<file path="config.mk">
export PLATFORM = ihp-sg13g2
export DESIGN_NAME = sha256_message_padder
export DESIGN_NICKNAME = d
export VERILOG_FILES = /design/src/rtl/sha256_pkg.sv /design/src/rtl/sha256_pad_word.sv /design/src/rtl/sha256_message_padder.sv
export SDC_FILE = /design/constraint.sdc
export NUM_CORES = 1
export LEC_CHECK = 0
export BUFFER_PORTS_ARGS = -buffer_cell sg13g2_buf_2
export CORE_UTILIZATION = 50
export CTS_CLUSTER_SIZE = 8
export DETAILED_ROUTE_END_ITERATION = 10
export HOLD_SLACK_MARGIN = 0.02
export PLACE_DENSITY_LB_ADDON = 0.2
export SETUP_SLACK_MARGIN = 0.4
export SLEW_MARGIN = 40
export SYNTH_ARGS = -nofsm -noshare
export SYNTH_HDL_FRONTEND = slang
export SYNTH_HIERARCHICAL = 1
export SYNTH_SLANG_ARGS = --single-unit
</file>
<file path="constraint.sdc">
create_clock -name clk -period 1.85 [get_ports clk]
set_input_delay 0.2775 -clock clk [delete_from_list [all_inputs] [get_ports clk]]
set_output_delay 0.2775 -clock clk [all_outputs]
set_load 0.01 [all_outputs]
</file>
<file path="src/rtl/sha256_pkg.sv">
// Shared constants and state encoding for the SHA-256 message padder.
package sha256_pkg;

  localparam int         SHA256_WORD_W  = 32;
  localparam int         SHA256_BLOCK_W = 512;
  localparam logic [7:0] SHA256_PAD_BYTE = 8'h80;

  typedef enum logic [1:0] {
    PAD_FILL,
    PAD_EMIT,
    PAD_EXTRA
  } pad_state_e;

endpackage

</file>
<file path="src/rtl/sha256_pad_word.sv">
// Masks a big-endian word to its valid bytes and optionally places the 0x80 pad byte right after them.
module sha256_pad_word
  import sha256_pkg::*;
(
  input  logic [SHA256_WORD_W-1:0] data,
  input  logic [2:0]               nbytes,
  input  logic                     insert80,
  output logic [SHA256_WORD_W-1:0] word
);

  always_comb begin
    word = '0;
    for (int b = 0; b < 4; b++) begin
      if (3'(b) < nbytes)
        word[31-8*b -: 8] = data[31-8*b -: 8];
      else if (insert80 && (3'(b) == nbytes))
        word[31-8*b -: 8] = SHA256_PAD_BYTE;
    end
  end

endmodule

</file>
<file path="src/rtl/sha256_message_padder.sv">
// Packs a 32-bit word stream into 512-bit blocks and appends SHA-256 padding and bit length.
module sha256_message_padder
  import sha256_pkg::*;
#(
  parameter int LEN_W = 64
) (
  input  logic                      clk,
  input  logic                      rst_n,
  input  logic                      in_valid,
  output logic                      in_ready,
  input  logic [SHA256_WORD_W-1:0]  in_data,
  input  logic [2:0]                in_nbytes,
  input  logic                      in_last,
  output logic                      block_valid,
  input  logic                      block_ready,
  output logic [SHA256_BLOCK_W-1:0] block_out,
  output logic                      block_last,
  output logic                      proto_err
);

  pad_state_e               state, state_nx;
  logic [3:0]               idx, idx_nx;
  logic [LEN_W-1:0]         len, len_nx, len_add, len_inc;
  logic [SHA256_WORD_W-1:0] words    [16];
  logic [SHA256_WORD_W-1:0] words_nx [16];
  logic                     block_last_nx;
  logic                     pend_extra, pend_extra_nx;
  logic                     pend_80, pend_80_nx;
  logic                     proto_err_nx;
  logic                     ready_en;
  logic                     accept, err;
  logic [2:0]               nb_eff;
  logic [SHA256_WORD_W-1:0] pad_w;
  logic [4:0]               p;
  logic [63:0]              len64_inc, len64_cur;

  function automatic logic [63:0] len_to_64(input logic [LEN_W-1:0] l);
    len_to_64 = '0;
    len_to_64[LEN_W-1:0] = l;
  endfunction

  assign in_ready    = ready_en && (state == PAD_FILL);
  assign block_valid = (state == PAD_EMIT);
  assign accept      = in_valid && in_ready;

  // Malformed byte counts are still consumed, as a full 4-byte word.
  assign err     = (in_nbytes > 3'd4) || (!in_last && (in_nbytes != 3'd4));
  assign nb_eff  = err ? 3'd4 : in_nbytes;
  assign len_add = {{(LEN_W-6){1'b0}}, nb_eff, 3'b000};
  assign len_inc = len + len_add;
  assign len64_inc = len_to_64(len_inc);
  assign len64_cur = len_to_64(len);
  // p: word index that receives the 0x80 byte (16 means it spills into an extra block).
  assign p = {1'b0, idx} + {4'd0, (nb_eff == 3'd4)};

  sha256_pad_word u_pad_word (
    .data     (in_data),
    .nbytes   (nb_eff),
    .insert80 (in_last && (nb_eff != 3'd4)),
    .word     (pad_w)
  );

  always_comb begin
    state_nx      = state;
    idx_nx        = idx;
    len_nx        = len;
    words_nx      = words;
    block_last_nx = block_last;
    pend_extra_nx = pend_extra;
    pend_80_nx    = pend_80;
    proto_err_nx  = 1'b0;
    case (state)
      PAD_FILL: begin
        if (accept) begin
          proto_err_nx = err;
          len_nx       = len_inc;
          idx_nx       = idx + 4'd1;
          for (int j = 0; j < 16; j++)
            if (4'(j) == idx) words_nx[j] = pad_w;
          if (in_last) begin
            for (int j = 0; j < 16; j++) begin
              if ((5'(j) == p) && (nb_eff == 3'd4))
                words_nx[j] = {SHA256_PAD_BYTE, 24'h0};
              else if (5'(j) > p)
                words_nx[j] = '0;
            end
            if (p <= 5'd13) begin
              words_nx[14]  = len64_inc[63:32];
              words_nx[15]  = len64_inc[31:0];
              block_last_nx = 1'b1;
              pend_extra_nx = 1'b0;
              pend_80_nx    = 1'b0;
            end else begin
              block_last_nx = 1'b0;
              pend_extra_nx = 1'b1;
              pend_80_nx    = (p == 5'd16);
            end
            state_nx = PAD_EMIT;
          end else if (idx == 4'd15) begin
            block_last_nx = 1'b0;
            pend_extra_nx = 1'b0;
            state_nx      = PAD_EMIT;
          end
        end
      end
      PAD_EMIT: begin
        if (block_ready) begin
          if (pend_extra) begin
            state_nx = PAD_EXTRA;
          end else begin
            state_nx      = PAD_FILL;
            idx_nx        = 4'd0;
            block_last_nx = 1'b0;
            if (block_last) len_nx = '0;
          end
        end
      end
      PAD_EXTRA: begin
        words_nx[0] = pend_80 ? {SHA256_PAD_BYTE, 24'h0} : '0;
        for (int j = 1; j < 14; j++) words_nx[j] = '0;
        words_nx[14]  = len64_cur[63:32];
        words_nx[15]  = len64_cur[31:0];
        block_last_nx = 1'b1;
        pend_extra_nx = 1'b0;
        pend_80_nx    = 1'b0;
        state_nx      = PAD_EMIT;
      end
      default: state_nx = PAD_FILL;
    endcase
  end

  always_ff @(posedge clk or negedge rst_n) begin
    if (!rst_n) begin
      state      <= PAD_FILL;
      idx        <= '0;
      len        <= '0;
      block_last <= 1'b0;
      pend_extra <= 1'b0;
      pend_80    <= 1'b0;
      proto_err  <= 1'b0;
      ready_en   <= 1'b0;
      for (int j = 0; j < 16; j++) words[j] <= '0;
    end else begin
      state      <= state_nx;
      idx        <= idx_nx;
      len        <= len_nx;
      block_last <= block_last_nx;
      pend_extra <= pend_extra_nx;
      pend_80    <= pend_80_nx;
      proto_err  <= proto_err_nx;
      ready_en   <= 1'b1;
      words      <= words_nx;
    end
  end

  always_comb begin
    block_out = '0;
    for (int j = 0; j < 16; j++) block_out[511-32*j -: 32] = words[j];
  end

endmodule
</file>
<file path="ihp-sg13g2_excerpts/config.mk">
# Excerpt of ihp-sg13g2/config.mk
# The design's config.mk overrides what is set with ?=.
export DONT_USE_CELLS += \
sg13g2_lgcp_1 \
sg13g2_sighold \
sg13g2_slgcp_1 \
sg13g2_dfrbp_2
export MIN_ROUTING_LAYER    ?= Metal2
export MAX_ROUTING_LAYER    ?= Metal5
</file>
<file path="ihp-sg13g2_excerpts/tech.lef">
# Excerpt of ihp-sg13g2/lef/sg13g2_tech.lef
LAYER Metal2
  TYPE ROUTING ;
  DIRECTION VERTICAL ;
  PITCH 0.48 ;
  WIDTH 0.20 ;
END Metal2
LAYER Metal3
  TYPE ROUTING ;
  DIRECTION HORIZONTAL ;
  PITCH 0.42 ;
  WIDTH 0.20 ;
END Metal3
LAYER Metal4
  TYPE ROUTING ;
  DIRECTION VERTICAL ;
  PITCH 0.48 ;
  WIDTH 0.20 ;
END Metal4
LAYER Metal5
  TYPE ROUTING ;
  DIRECTION HORIZONTAL ;
  PITCH 0.42 ;
  WIDTH 0.20 ;
END Metal5
# Excerpt of ihp-sg13g2/lef/sg13g2_stdcell.lef
SITE CoreSite
  CLASS CORE ;
  SIZE 0.48 BY 3.78 ;
END CoreSite
</file>
<file path="ihp-sg13g2_excerpts/setRC.tcl">
# Excerpt of ihp-sg13g2/setRC.tcl
# Resistance in kohm and capacitance in pF, per um of wire. Final timing uses extracted values instead.
set_layer_rc -layer Metal2 -resistance 2.53519E-03 -capacitance 1.69121E-04
set_layer_rc -layer Metal3 -resistance 1.54329E-03 -capacitance 1.82832E-04
set_layer_rc -layer Metal4 -resistance 6.31424E-04 -capacitance 1.66454E-04
set_layer_rc -layer Metal5 -resistance 6.84051E-04 -capacitance 8.57431E-05
set_wire_rc -signal -resistance 2.07259E-03 -capacitance 1.73072E-04
set_wire_rc -clock -resistance 2.48603E-03 -capacitance 1.44812E-04
</file>
<file path="ihp-sg13g2_excerpts/cells.lib">
/* Excerpt of the cell library that the flow read, with its values unchanged. It holds, for a
   selection of cell families, the type with the most instances after synthesis of run 1. Some cells
   of the worst setup path after layout of run 1 are included. Some of that path's arcs have their
   delay table, with only the index points near the path's slews and loads. Where several tables fit
   an arc's edges, the slowest sets its delay; tables that set no delay on this path are left out.
   Other cells, attributes and tables are omitted. */
/* ihp-sg13g2/lib/sg13g2_stdcell_typ_1p20V_25C.lib */
library (sg13g2_stdcell_typ_1p20V_25C) {
  delay_model : table_lookup;
  capacitive_load_unit (1,pf);
  leakage_power_unit : "1pW";
  time_unit : "1ns";
  voltage_unit : "1V";
  nom_temperature : 25;
  nom_voltage : 1.2;
  operating_conditions (sg13g2_stdcell_typ_1p20V_25C) {
    process : 1;
    temperature : 25;
    voltage : 1.2;
  }
  lu_table_template (TIMING_DELAY_7x7ds1) {
    variable_1 : input_net_transition;
    variable_2 : total_output_net_capacitance;
  }
  cell (sg13g2_a21oi_1) {
    area : 9.072;
    cell_leakage_power : 114.477;
    pin (Y) {
      direction : "output";
      function : "!((A1*A2)+B1)";
      max_capacitance : 0.3;
    }
    pin (A1) {
      direction : "input";
      capacitance : 0.00301392;
    }
    pin (A2) {
      direction : "input";
      capacitance : 0.00304949;
    }
    pin (B1) {
      direction : "input";
      capacitance : 0.00287829;
    }
  }
  cell (sg13g2_a221oi_1) {
    area : 14.5152;
    pin (Y) {
      direction : "output";
      function : "!((A1*A2)+(B1*B2)+C1)";
      max_capacitance : 0.3;
      timing () {
        related_pin : "B2";
        timing_sense : negative_unate;
        timing_type : combinational;
        when : "(A1 * !A2 * B1 * !C1)";
        cell_rise (TIMING_DELAY_7x7ds1) {
          index_1 ("0.0186, 0.0966");
          index_2 ("0.001, 0.0234");
          values ( \
            "0.107336, 0.3069", \
            "0.136267, 0.33759" \
          );
        }
      }
    }
    pin (A1) {
      direction : "input";
      capacitance : 0.00296655;
    }
    pin (A2) {
      direction : "input";
      capacitance : 0.00300247;
    }
    pin (B1) {
      direction : "input";
      capacitance : 0.00292453;
    }
    pin (B2) {
      direction : "input";
      capacitance : 0.00302059;
    }
    pin (C1) {
      direction : "input";
      capacitance : 0.0028559;
    }
  }
  cell (sg13g2_and2_2) {
    area : 10.8864;
    pin (X) {
      direction : "output";
      function : "(A*B)";
      max_capacitance : 0.6;
      timing () {
        related_pin : "B";
        timing_sense : positive_unate;
        timing_type : combinational;
        cell_rise (TIMING_DELAY_7x7ds1) {
          index_1 ("0.0186, 0.0966");
          index_2 ("0.001, 0.0468, 0.078");
          values ( \
            "0.0863817, 0.164218, 0.208246", \
            "0.119986, 0.198528, 0.24261" \
          );
        }
      }
    }
    pin (A) {
      direction : "input";
      capacitance : 0.00253864;
    }
    pin (B) {
      direction : "input";
      capacitance : 0.00255322;
    }
  }
  cell (sg13g2_buf_1) {
    area : 7.2576;
    pin (X) {
      direction : "output";
      function : "A";
      max_capacitance : 0.3;
      timing () {
        related_pin : "A";
        timing_sense : positive_unate;
        timing_type : combinational;
        cell_fall (TIMING_DELAY_7x7ds1) {
          index_1 ("0.0186, 0.0966, 0.174");
          index_2 ("0.001, 0.0234");
          values ( \
            "0.0526983, 0.107891", \
            "0.0854813, 0.142136", \
            "0.105421, 0.163464" \
          );
        }
      }
    }
    pin (A) {
      direction : "input";
      capacitance : 0.00226339;
    }
  }
  cell (sg13g2_dfrbpq_1) {
    area : 48.9888;
    cell_leakage_power : 510.516;
    pin (Q) {
      direction : "output";
      function : "IQ";
      max_capacitance : 0.3;
    }
    pin (CLK) {
      direction : "input";
      capacitance : 0.00276968;
    }
    pin (D) {
      direction : "input";
      capacitance : 0.00141962;
    }
    pin (RESET_B) {
      direction : "input";
      capacitance : 0.00508666;
    }
    ff (IQ,IQN) {
      clear : "RESET_B'";
      clocked_on : "CLK";
      next_state : "D";
    }
  }
  cell (sg13g2_inv_1) {
    area : 5.4432;
    pin (Y) {
      direction : "output";
      function : "!(A)";
      max_capacitance : 0.3;
      timing () {
        related_pin : "A";
        timing_sense : negative_unate;
        timing_type : combinational;
        cell_fall (TIMING_DELAY_7x7ds1) {
          index_1 ("0.0966, 0.174");
          index_2 ("0.001, 0.0234");
          values ( \
            "0.0396842, 0.11785", \
            "0.0504068, 0.151895" \
          );
        }
      }
    }
    pin (A) {
      direction : "input";
      capacitance : 0.00286745;
    }
  }
  cell (sg13g2_nand2_1) {
    area : 7.2576;
    cell_leakage_power : 81.2456;
    pin (Y) {
      direction : "output";
      function : "!(A*B)";
      max_capacitance : 0.3;
    }
    pin (A) {
      direction : "input";
      capacitance : 0.00288593;
    }
    pin (B) {
      direction : "input";
      capacitance : 0.00297812;
    }
  }
  cell (sg13g2_nor3_2) {
    area : 16.3296;
    pin (Y) {
      direction : "output";
      function : "!(A+B+C)";
      max_capacitance : 0.6;
      timing () {
        related_pin : "C";
        timing_sense : negative_unate;
        timing_type : combinational;
        cell_fall (TIMING_DELAY_7x7ds1) {
          index_1 ("0.0186, 0.0966");
          index_2 ("0.001, 0.0468");
          values ( \
            "0.0219158, 0.0750388", \
            "0.0433905, 0.121461" \
          );
        }
      }
    }
    pin (A) {
      direction : "input";
      capacitance : 0.00575969;
    }
    pin (B) {
      direction : "input";
      capacitance : 0.0057518;
    }
    pin (C) {
      direction : "input";
      capacitance : 0.00557185;
    }
  }
}
</file>
* The excerpt's cells in the synthesized netlist of run 1 *
cells by type
  cell                           number  area of all instances (um2)
  nand2_1                        746     5414.2
  dfrbpq_1                       584     28609.5
  a21oi_1                        410     3719.5
  buf_1                          298     2162.8
  inv_1                          222     1208.4
  a221oi_1                       51      740.3
  nor3_2                         4       65.3
  types not in the excerpt (30)  1212    12668.3
  all cells                      3527    54588.2

* Worst setup path after layout of run 1, arc by arc *
Loads are pin plus wire capacitance. Wire resistance can move a delay away from a plain table lookup.

launch
  kind = input port to flip-flop
  arrival at the input port = 0.2775 ns

arcs
  cell      timing arc  edges         wire delay to the input (ns)  input slew (ns)  load (pF)  arc delay (ns)
  buf_2     A -> X      rise -> rise  0.0000                        0.0001           0.0098     0.0605
  nor2b_2   B_N -> Y    rise -> rise  0.0001                        0.0301           0.0099     0.1104
  buf_8     A -> X      rise -> rise  0.0001                        0.0578           0.0712     0.0994
  and2_2    B -> X      rise -> rise  0.0069                        0.0503           0.0320     0.1529
  nor3_2    C -> Y      rise -> fall  0.0002                        0.0820           0.0126     0.0579
  buf_2     A -> X      fall -> fall  0.0000                        0.0384           0.0234     0.1000
  buf_1     A -> X      fall -> fall  0.0007                        0.0480           0.0104     0.0885
  nor2b_1   A -> Y      fall -> rise  0.0000                        0.0414           0.0098     0.0954
  buf_2     A -> X      rise -> rise  0.0001                        0.0984           0.0620     0.1856
  inv_1     A -> Y      rise -> fall  0.0023                        0.1330           0.0107     0.0831
  nor2_1    A -> Y      fall -> rise  0.0002                        0.0597           0.0198     0.1675
  nor3_1    B -> Y      rise -> fall  0.0005                        0.1776           0.0064     0.0932
  a221oi_1  B2 -> Y     fall -> rise  0.0001                        0.0601           0.0049     0.1580

end of the path
  arrival = 1.7410 ns
  data required time = 2.0351 ns
  setup slack = 0.2941 ns

==> qor.yml, run 1 <==
crit_path_top_delay_cell: "buf_2"
synth_top_cell_by_area: "dfrbpq_1"
portBuffers: 555
cts_tree: "built"
required_ps: 2040
seq_area_frac_synth: 0.524
synth_top_area_frac: 0.524
die_h_um: 365
dieArea_mm2: 0.134
path_common_cell: "buf_2"
drv_cap: 0
hold_class: "primary input to flip-flop"
status: "finished with violations"
timing.final.ws_setup_ps: 294
p_int_uw: 29300
syn_to_final_growth_pct: 27.7
dp_slack_ps: -195
grt_first_pass_wirelength_um: 242000
initial_core_util: 0.503
finClkSkew_ps: 11.5
cts-root-buf: "buf_16"
num_vias: 30900
power.leakage_uw: 2.92
synth_nets: 3567
diodes: 0
dr.pass1.iters: 5
grt_pass1_vias: 28800
yosysUniqueCellTypes: 37
drt-initial-drc-count: 2479
tightest_slew_ps: 388
violations: "fanout limit"
min_period_ps: 1560
drv_fanout: 1
path_class: "primary input to flip-flop"
synthCells: 3527
power.clock.fraction: 0.310
power_density_mw_per_mm2: 533
nets: 4587
rr_worst_depth: 8
slew-limit-headroom: 0.845
fp.dieW_um: 365
cts-buffers-inserted: 90
dp_hpwl_um: 137000
wire_per_inst_um: 38.3
clkSinkCount: 584
grt_usage: 0.162
yosys_warnings: 4
well_tap_count: 0
report.final.slew_viol_count: 0
cpPeakStageDelay_ps: 190
whs_path_depth: 2
grt_max_degree: 17
layout_commonest_cell: "buf_2"
synth_area_mm2: 0.0546
num_io_pins: 556
crit_arrival_ps: 1740
grt_overflow: 0
pwr-share-comb: 0.139
drc_errors: 0
htree_levels: 4
drive_gt1_frac: 0.267
rsz0062_at_grt: "yes"
place_congestion: 0.554
start_kind: "primary input"
crit_buf_inv: 6
max_clock_freq_mhz: 643
dp.cells: 4317
clk_pin_slew_worst_paths_ps: 30
stdcell_count: 4552
seqPwrFrac: 0.550
final_cell_mix: "buf_2 (760), nand2_1 (727), dfrbpq_1 (557), buf_1 (446), a21oi_1 (383)"
syn_avg_cell_area_um2: 15.5
drt-total-wl_um: 175000
insertion_delay_ps: 340
critPathMaxFanout: 6
period_share: 0.841
irDropWorstVdd_mv: 29.6
crit_family: "simple AND/OR/NAND/NOR gates"
ant_nets: 0
ys_seq_elements: 584
crit_cells: 13
row_count: 87
finalHoldViolations: 0
vias_per_cell: 6.78
setup_viol: 0
antenna_found_initial: 0
endpoint_kind: "flip-flop"
core_mm2: 0.108
p_switching_uw: 7850
synth.area.top_cells: "dfrbpq_1 (52%), nand2_1 (9.9%), a21oi_1 (6.8%)"
worstPathCellList: "buf_2, nor2b_2, buf_8, and2_2, nor3_2, buf_2, buf_1, nor2b_1, buf_2, inv_1, nor2_1, nor3_1, a221oi_1"
cts_buffer_depth: 3
switching_share: 0.212
timing repair:
| item | 4_1_cts | 5_1_grt |
|---|---|---|
| resized for setup | 182 | 218 |
| setup buffers | 70 | 68 |
| hold buffers | 0 | 0 |
| pin swaps | 76 | 132 |
| setup endpoints to repair | 523 | 462 |
path summary, 6_finish.rpt:
path                                startpoint        endpoint  slack, ps
worst max register to register         len[44]   block_out[62]        300
worst min register to register  block_out[502]  block_out[502]        290
min in group asynchronous                rst_n         len[27]        280
worst min-delay path               block_ready        state[0]        110
worst max-delay path                   in_last   block_out[30]        290
max in group asynchronous                rst_n   block_out[18]        900
sequential cells by signal (all words and copies together) (netlist names):
name        count
block_last      1
block_out     512
idx             4
len            61
pend_80         1
pend_extra      1
proto_err       1
ready_en        1
state           2
area by class of cell:
cell class	count	area, um2
fill	5462	38700
sequential	584	28700
multi-input combinational	2268	21500
timing repair buffer	1379	13900
clock buffer	97	4400
inverter	223	1230
tie	1	7.26
per-layer routing:
metal	track usage	wire length, um	vias up
Metal5	0.00276	1190	-
Metal1	-	-	14300
Metal3	0.268	79700	1588
Metal2	0.377	80800	14900
Metal4	0.0116	12800	54
cells by family (layout without fill, tap and decap cells):
| group | Yosys count | in the layout | synth area share |
|---|---|---|---|
| flops | 584 | 584 | 0.524 |
| buf+inv | 674 | 1699 | 0.0945 |
| simple gates | 1282 | 1282 | 0.196 |
| xor+xnor | 17 | 17 | 0.00452 |
| compound gates | 913 | 913 | 0.162 |
| mux | 56 | 56 | 0.0186 |
| other cells | 1 | 1 | 0.000133 |
worst reg2reg max path: stages (launching register included):
cell	delay, ps
dfrbpq_2	180
and4_1	190
nand4_1	170
buf_2	160
buf_8	110
nor4_2	180
and4_1	220
nand4_1	130
and3_1	100
cell usage after synthesis, drive strengths merged:
| cell type | number |
|---|---|
| a221oi | 51 |
| nor4 | 40 |
| nor3 | 60 |
| or3 | 4 |
| or2 | 8 |
| o21ai | 321 |
| nor2 | 90 |
| nand3b | 4 |
| or4 | 8 |
| nor2b | 29 |
| and2 | 46 |
| a22oi | 93 |
| a21o | 36 |
| inv | 223 |
| nand2b | 21 |
| mux2 | 56 |
| tiehi | 1 |
| buf | 451 |
| dfrbpq | 584 |
| xor2 | 7 |
| nand3 | 120 |
| nand2 | 747 |
| xnor2 | 10 |
| nand4 | 53 |
| a21oi | 412 |
| and4 | 16 |
| and3 | 36 |
power by group through the flow:
stage / combinational (uW) / sequential (uW) / clock, uW
after global routing: 5550 / 20500 / 11900
after global placement: 4780 / 20500 / 0
after detailed placement: 4850 / 20500 / 0
after CTS: 4950 / 20400 / 11500
final: 5170 / 20400 / 11500
after floorplan: 2000 / 20400 / 0
through the flow:
step | instance area (um2) | setup TNS [ps] | hold WS (ps) | util | total power [uW]
detailed placement | 62200 | -15530 | 281 | 0.573 | 25400
global placement | 62200 | -11100 | 275 | 0.573 | 25300
finish | 69700 | 0 | 107 | 0.643 | 37100
CTS | 67800 | 0 | 69.7 | 0.626 | 36800
global route | 69700 | 0 | 61.5 | 0.643 | 38000
floorplan | 54900 | 0 | 269 | - | 22400
No activity file was read; power rests on OpenSTA's default activity.
==> run 2, diff against run 1 <==
Clock period 1.85 ns to 1.4 ns, I/O delays scaled along.
==> run 2 against run 1 <==
  * The run ends with fanout limit, setup timing unresolved
  * Largest cell class unchanged
  * Design area is 15% higher
  * Non-clock buffer count up 392
  * Hold slack worse by 13 ps
  * Sequential share of layout area is 5.5 points lower
  * Core utilization rose by 10 points
==> qor.yml, run 2 (synthesized netlist as in run 1, its figures left out) <==
hold_class: "primary input to flip-flop"
max_clock_freq_mhz: 594
crit_buf_inv: 5  # -1
wl_metal2_um: 90400  # +12%
power_density_mw_per_mm2: 640  # +20%
crit-reg2reg-launch: "len[7]"
clk_pin_slew_worst_paths_ps: 30  # about the same
finalInstanceArea_mm2: 0.0805  # +15%
min_from: "block_ready"
critPathMaxFanout: 6  # unchanged
worstPathCellList: "and3_2, nand4_1, buf_1, buf_4, buf_8, or3_1, buf_8, buf_8, nor4_2, nand4_1, and3_1"
dieArea_mm2: 0.134  # unchanged
report.final.slew_viol_count: 0  # unchanged
drc_errors: 0  # unchanged
num_vias: 33100  # +7.3%
wl_metal4_um: 17200  # +35%
layout_commonest_cell: "buf_2"
rsz0062_at_grt: "yes"
finalHoldViolations: 0  # unchanged
violations: "fanout limit, setup timing"
cts_buffer_depth: 3  # unchanged
well_tap_count: 0  # unchanged
fp.dieW_um: 365  # unchanged
syn_to_final_growth_pct: 47.5
cpPeakStageDelay_ps: 180  # about the same
dr.pass1.iters: 7  # +2
setup_viol: 159  # +159
cts_tree: "built"
die_h_um: 365  # unchanged
path_common_cell: "buf_8"
fillers: 4397  # -19%
cp-startpoint: "len[7]"
slew-limit-headroom: 0.888  # +0.0429
grt_first_pass_wirelength_um: 258000  # +6.3%
nets: 4979  # +8.5%
portBuffers: 555  # unchanged
start_kind: "flip-flop"
initial_core_util: 0.503  # unchanged
routed.top_layer: "Metal5"
grt_overflow: 0  # unchanged
tightest_slew_ps: 280  # -107 ps
cts-buffers-inserted: 90  # unchanged
status: "finished with violations"
insertion_delay_ps: 340  # about the same
cts_hold_buf: 0  # unchanged
drv_cap: 0  # unchanged
dp.cells: 4606  # +6.7%
ant_nets: 0  # unchanged
min_period_ps: 1680
path_class: "flip-flop to flip-flop"
power.leakage_uw: 2.60  # -11%
row_count: 87  # unchanged
dp_slack_ps: -526  # -331 ps
final_cell_mix: "buf_2 (731), nand2_1 (601), dfrbpq_1 (572), buf_1 (552), o21ai_1 (321)"
vias_per_cell: 6.70  # -1.2%
drive_gt1_frac: 0.362  # +0.0951
crit_arrival_ps: 1910  # +170 ps
num_io_pins: 556  # unchanged
diodes: 0  # unchanged
finClkSkew_ps: 7.35  # -4.14 ps
holdWs_ps: 94.0  # -12.9 ps
route.metal3.wl_um: 82100  # +3.0%
antenna_found_initial: 0  # unchanged
largest_reg_flops: 512  # unchanged
dp_hpwl_um: 141000  # +3.0%
crit_path_top_delay_cell: "dfrbpq_2"
stdcell_count: 4944  # +8.6%
drt-initial-drc-count: 3045  # +23%
wire_per_inst_um: 38.4  # +0.23%
grt_pass1_vias: 31100  # +7.8%
clkSinkCount: 584  # unchanged
placed_cell_area_mm2: 0.0675  # +8.6%
grt_max_degree: 17  # unchanged
period_share: 1.20
timing.final.ws_setup_ps: -282  # -576 ps
required_ps: 1620  # -420 ps
grt_usage: 0.171  # +0.00895
drt-total-wl_um: 190000  # +8.9%
htree_levels: 4  # unchanged
crit_family: "simple AND/OR/NAND/NOR gates"
drv_fanout: 1  # unchanged
place_congestion: 0.546  # -1.6%
endpoint_kind: "flip-flop"
core_mm2: 0.108  # unchanged
cts-root-buf: "buf_16"
irDropWorstVdd_mv: 36.9  # +25%
[run 2: layout make-up]
| cell class | instances | area (um2) | share of cell area |
|---|---|---|---|
| Inverter | 223 | 1270 | 0.0158 |
| Timing Repair Buffer | 1771 | 23300 | 0.290 |
| Multi-Input combinational cell | 2268 | 22900 | 0.284 |
| Clock buffer | 97 | 4400 | 0.0546 |
| Sequential cell | 584 | 28600 | 0.356 |
| Tie cell | 1 | 7.26 | 0.0000901 |
[run 2: worst paths after layout]
kind / endpoint / slack, ps / cells after the start
max: block_out[52] / -280 / 11
max reg2reg: block_out[52] / -280 / 11
max in group asynchronous: block_out[245] / 630 / 4
min: state[0] / 90 / 2
min reg2reg: block_out[184] / 290 / 2
min in group asynchronous: block_out[485] / 200 / 2
[run 2: per-stage QoR]
step                       util  power [uW]  setup TNS [ps]
after global placement    0.622       34200         -159390
after CTS                 0.714       50400           -6950
final                     0.743       51500          -17540
after floorplan               -       29700           -2890
after global routing      0.743       52600          -28270
after detailed placement  0.622       34300         -178100
[run 2: report_power, final]
part | internal [uW] | total (uW) | switching, uW
sequential | 25800 | 26900 | 1140
combinational | 4460 | 9270 | 4810
clock | 10100 | 15400 | 5310
total | 40300 | 51500 | 11300
[run 2: worst register-to-register path, stage by stage, from the launching register on]
cell and delay (ps):
dfrbpq_2 180, and3_2 170, nand4_1 180, buf_1 120
buf_4 90, buf_8 80, or3_1 140, buf_8 100
buf_8 80, nor4_2 170, nand4_1 150, and3_1 110
[run 2: metal layers]
layer   vias to the layer above  track usage
Metal3                     1886        0.271
Metal2                    16000        0.411
Metal5                        -            0
Metal1                    15200            -
Metal4                       48       0.0173
[run 2: timing repair]
item | 4_1_cts | 5_1_grt
endpoints found under the setup margin | 587 | 592
cloned | 0 | 0
gates resized for setup | 552 | 343
setup buffers | 158 | 83
pin swaps | 211 | 157
==> run 3, diff against run 2 <==
--- a/config.mk
+++ b/config.mk
@@ -7,3 +7,3 @@
 export LEC_CHECK = 0
-export BUFFER_PORTS_ARGS = -buffer_cell sg13g2_buf_2
+export BUFFER_PORTS_ARGS = -buffer_cell sg13g2_buf_4
 export CORE_UTILIZATION = 50
==> constraint.sdc (replaced) <==
create_clock -name clk -period 1.4 [get_ports clk]
set_input_delay 0.14 -clock clk [delete_from_list [all_inputs] [get_ports clk]]
set_output_delay 0.14 -clock clk [all_outputs]
set_load 0.01 [all_outputs]
==> run 3 against run 2 <==
  * Sequential power barely moved
  * Highest routed layer unchanged
  * The flow still finishes with violations (fanout limit, setup timing)
  * Worst setup slack improved by 140 ps
  * Hold slack improved by 8.3 ps
  * Total power rose by 1.3%
  * Maximum frequency rose by 9.0%
  * First-iteration DRC count rose by 9.5%
  * Clock skew rose by 6.6 ps
  * Global-route usage rose by 0.33 points
  * Die area did not move
  * Sequential share of layout area fell by 1.0 points
  * Final cell count fell by 0.63%
==> qor.yml, run 3 (synthesized netlist as in run 1, its figures left out) <==
dr.pass1.iters: 5  # -2
power.clock.fraction: 0.295  # -0.003
required_ps: 1590  # -30 ps
irDropWorstVdd_mv: 22.6  # -39%
antenna_found_initial: 0  # unchanged
min_period_ps: 1540  # -139 ps
grt_pass1_vias: 31000  # -0.21%
cts_buffer_depth: 3  # unchanged
num_vias: 33900  # +2.4%
pwr-share-comb: 0.187  # +0.007
rsz0062_at_grt: "yes"
largest_reg_flops: 512  # unchanged
ant_nets: 0  # unchanged
drv_cap: 0  # unchanged
max_clock_freq_mhz: 648  # +9.0%
power_density_mw_per_mm2: 630  # -1.5%
die_h_um: 365  # unchanged
vias_per_cell: 6.91  # +3.1%
start_kind: "flip-flop"
p_int_uw: 40800  # +1.2%
place_congestion: 0.551  # +0.99%
grt_usage: 0.175  # +0.00332
dieArea_mm2: 0.134  # unchanged
hold_class: "primary input to flip-flop"
num_io_pins: 556  # unchanged
period_share: 1.10  # -0.0996
report.final.slew_viol_count: 0  # unchanged
holdWs_ps: 102  # +8.31 ps
dp_slack_ps: -336  # +190 ps
wire_per_inst_um: 40.1  # +4.5%
grt_overflow: 0  # unchanged
drc_errors: 0  # unchanged
cts_tree: "built"
finalHoldViolations: 0  # unchanged
finClkSkew_ps: 13.9  # +6.60 ps
setup_viol: 235  # +48%
final_cell_mix: "buf_4 (631), dfrbpq_1 (570), buf_1 (550), nand2_1 (546), o21ai_1 (321)"
nets: 4948  # -0.62%
clkSinkCount: 584  # unchanged
insertion_delay_ps: 350  # about the same
core_mm2: 0.108  # unchanged
switching_share: 0.219  # +0.000854
fin_util: 0.764  # +0.0217
worstPathCellList: "and2_1, o21ai_1, buf_4, buf_8, buf_8, buf_16, buf_8, a21oi_2, buf_8, buf_8, buf_2, a21oi_1"
cts-root-buf: "buf_16"
initial_core_util: 0.503  # unchanged
path_common_cell: "buf_8"
crit_family: "buffers and inverters"
crit_path_top_delay_cell: "dfrbpq_2"
dp_hpwl_um: 143000  # +1.8%
drt-initial-drc-count: 3333  # +9.5%
drt-total-wl_um: 197000  # +3.8%
crit_buf_inv: 8  # +3
seqPwrFrac: 0.519  # -0.003
power.leakage_uw: 2.55  # -1.7%
layout_commonest_cell: "buf_4"
well_tap_count: 0  # unchanged
portBuffers: 555  # unchanged
path_class: "flip-flop to flip-flop"
grt_first_pass_wirelength_um: 261000  # +1.4%
syn_to_final_growth_pct: 51.8
violations: "fanout limit, setup timing"
fillers: 4051  # -7.9%
drv_fanout: 1  # unchanged
cpPeakStageDelay_ps: 210  # +30 ps
row_count: 87  # unchanged
fp.dieW_um: 365  # unchanged
critPathMaxFanout: 7  # +1
tightest_slew_ps: 374  # +94.1 ps
finalInstanceArea_mm2: 0.0829  # +2.9%
grt_max_degree: 17  # unchanged
placed_cell_area_mm2: 0.0699  # +3.6%
drive_gt1_frac: 0.371  # +0.00859
timing.final.ws_setup_ps: -143  # +139 ps
endpoint_kind: "flip-flop"
diodes: 0  # unchanged
p_switching_uw: 11500  # +1.7%
clk_pin_slew_worst_paths_ps: 30  # about the same
status: "finished with violations"
slew-limit-headroom: 0.851  # -0.0375
htree_levels: 4  # unchanged
cts-buffers-inserted: 90  # unchanged
crit_arrival_ps: 1730  # -180 ps
==> run 3: worst min-delay path: cells and delay by family <==
kind | cells | cell delay, ps
buf+inv | 1 | 100
simple gates | 2 | 170
==> run 3: power groups by stage <==
stage / combinational, uW / clock (uW) / sequential, uW
2_1_floorplan: 2660 / 0 / 27000
3_3_place_gp: 7900 / 0 / 27100
3_5_place_dp: 8050 / 0 / 27100
4_1_cts: 8780 / 15200 / 27000
5_1_grt: 10200 / 15800 / 27200
6_report: 9750 / 15400 / 27100
==> run 3: per-stage QoR <==
| step | power, uW | setup TNS [ps] | std cells |
|---|---|---|---|
| 6_report | 52200 | -8430 | 4913 |
| 3_5_place_dp | 35200 | -97260 | 4609 |
| 5_1_grt | 53300 | -20170 | 4913 |
| 4_1_cts | 50900 | -1180 | 4839 |
| 2_1_floorplan | 29600 | -685 | 3527 |
| 3_3_place_gp | 35000 | -87630 | 4605 |
==> run 3: path summary, 6_finish.rpt <==
check | to | start | slack, ps | cells past startpoint
min | proto_err | in_nbytes[1] | 100 | 3
min in group asynchronous | block_out[28] | rst_n | 220 | 2
max in group asynchronous | block_out[252] | rst_n | 570 | 5
min reg2reg | block_out[350] | block_out[350] | 300 | 2
max reg2reg | block_out[452] | ready_en | -140 | 12
max | block_out[452] | ready_en | -140 | 12
==> run 3: what timing repair did <==
| item | CTS | global route |
|---|---|---|
| resized for setup | 569 | 384 |
| gates cloned | 0 | 0 |
| setup buffers | 132 | 73 |
| hold buffers | 1 | 1 |
| pin swaps | 275 | 206 |
| hold endpoints to repair | 2 | 1 |
| setup endpoints to repair | 585 | 584 |
==> run 3: final cells by class <==
class	instances	area, um2	area share
inverter	223	1240	0.0149
timing repair buffer	1740	25400	0.306
multi-input combinational	2268	23200	0.280
sequential	584	28600	0.346
clock buffer	97	4400	0.0531
tie	1	7.26	0.0000876
==> run 3: per-layer routing <==
layer,wire length [um],part of all wire,up-vias,global-route usage
Metal1,-,-,15100,-
Metal2,90600,0.46,16300,0.410
Metal3,84600,0.43,2377,0.280
Metal4,20200,0.10,147,0.0176
Metal5,1900,0.0096,-,0.00270
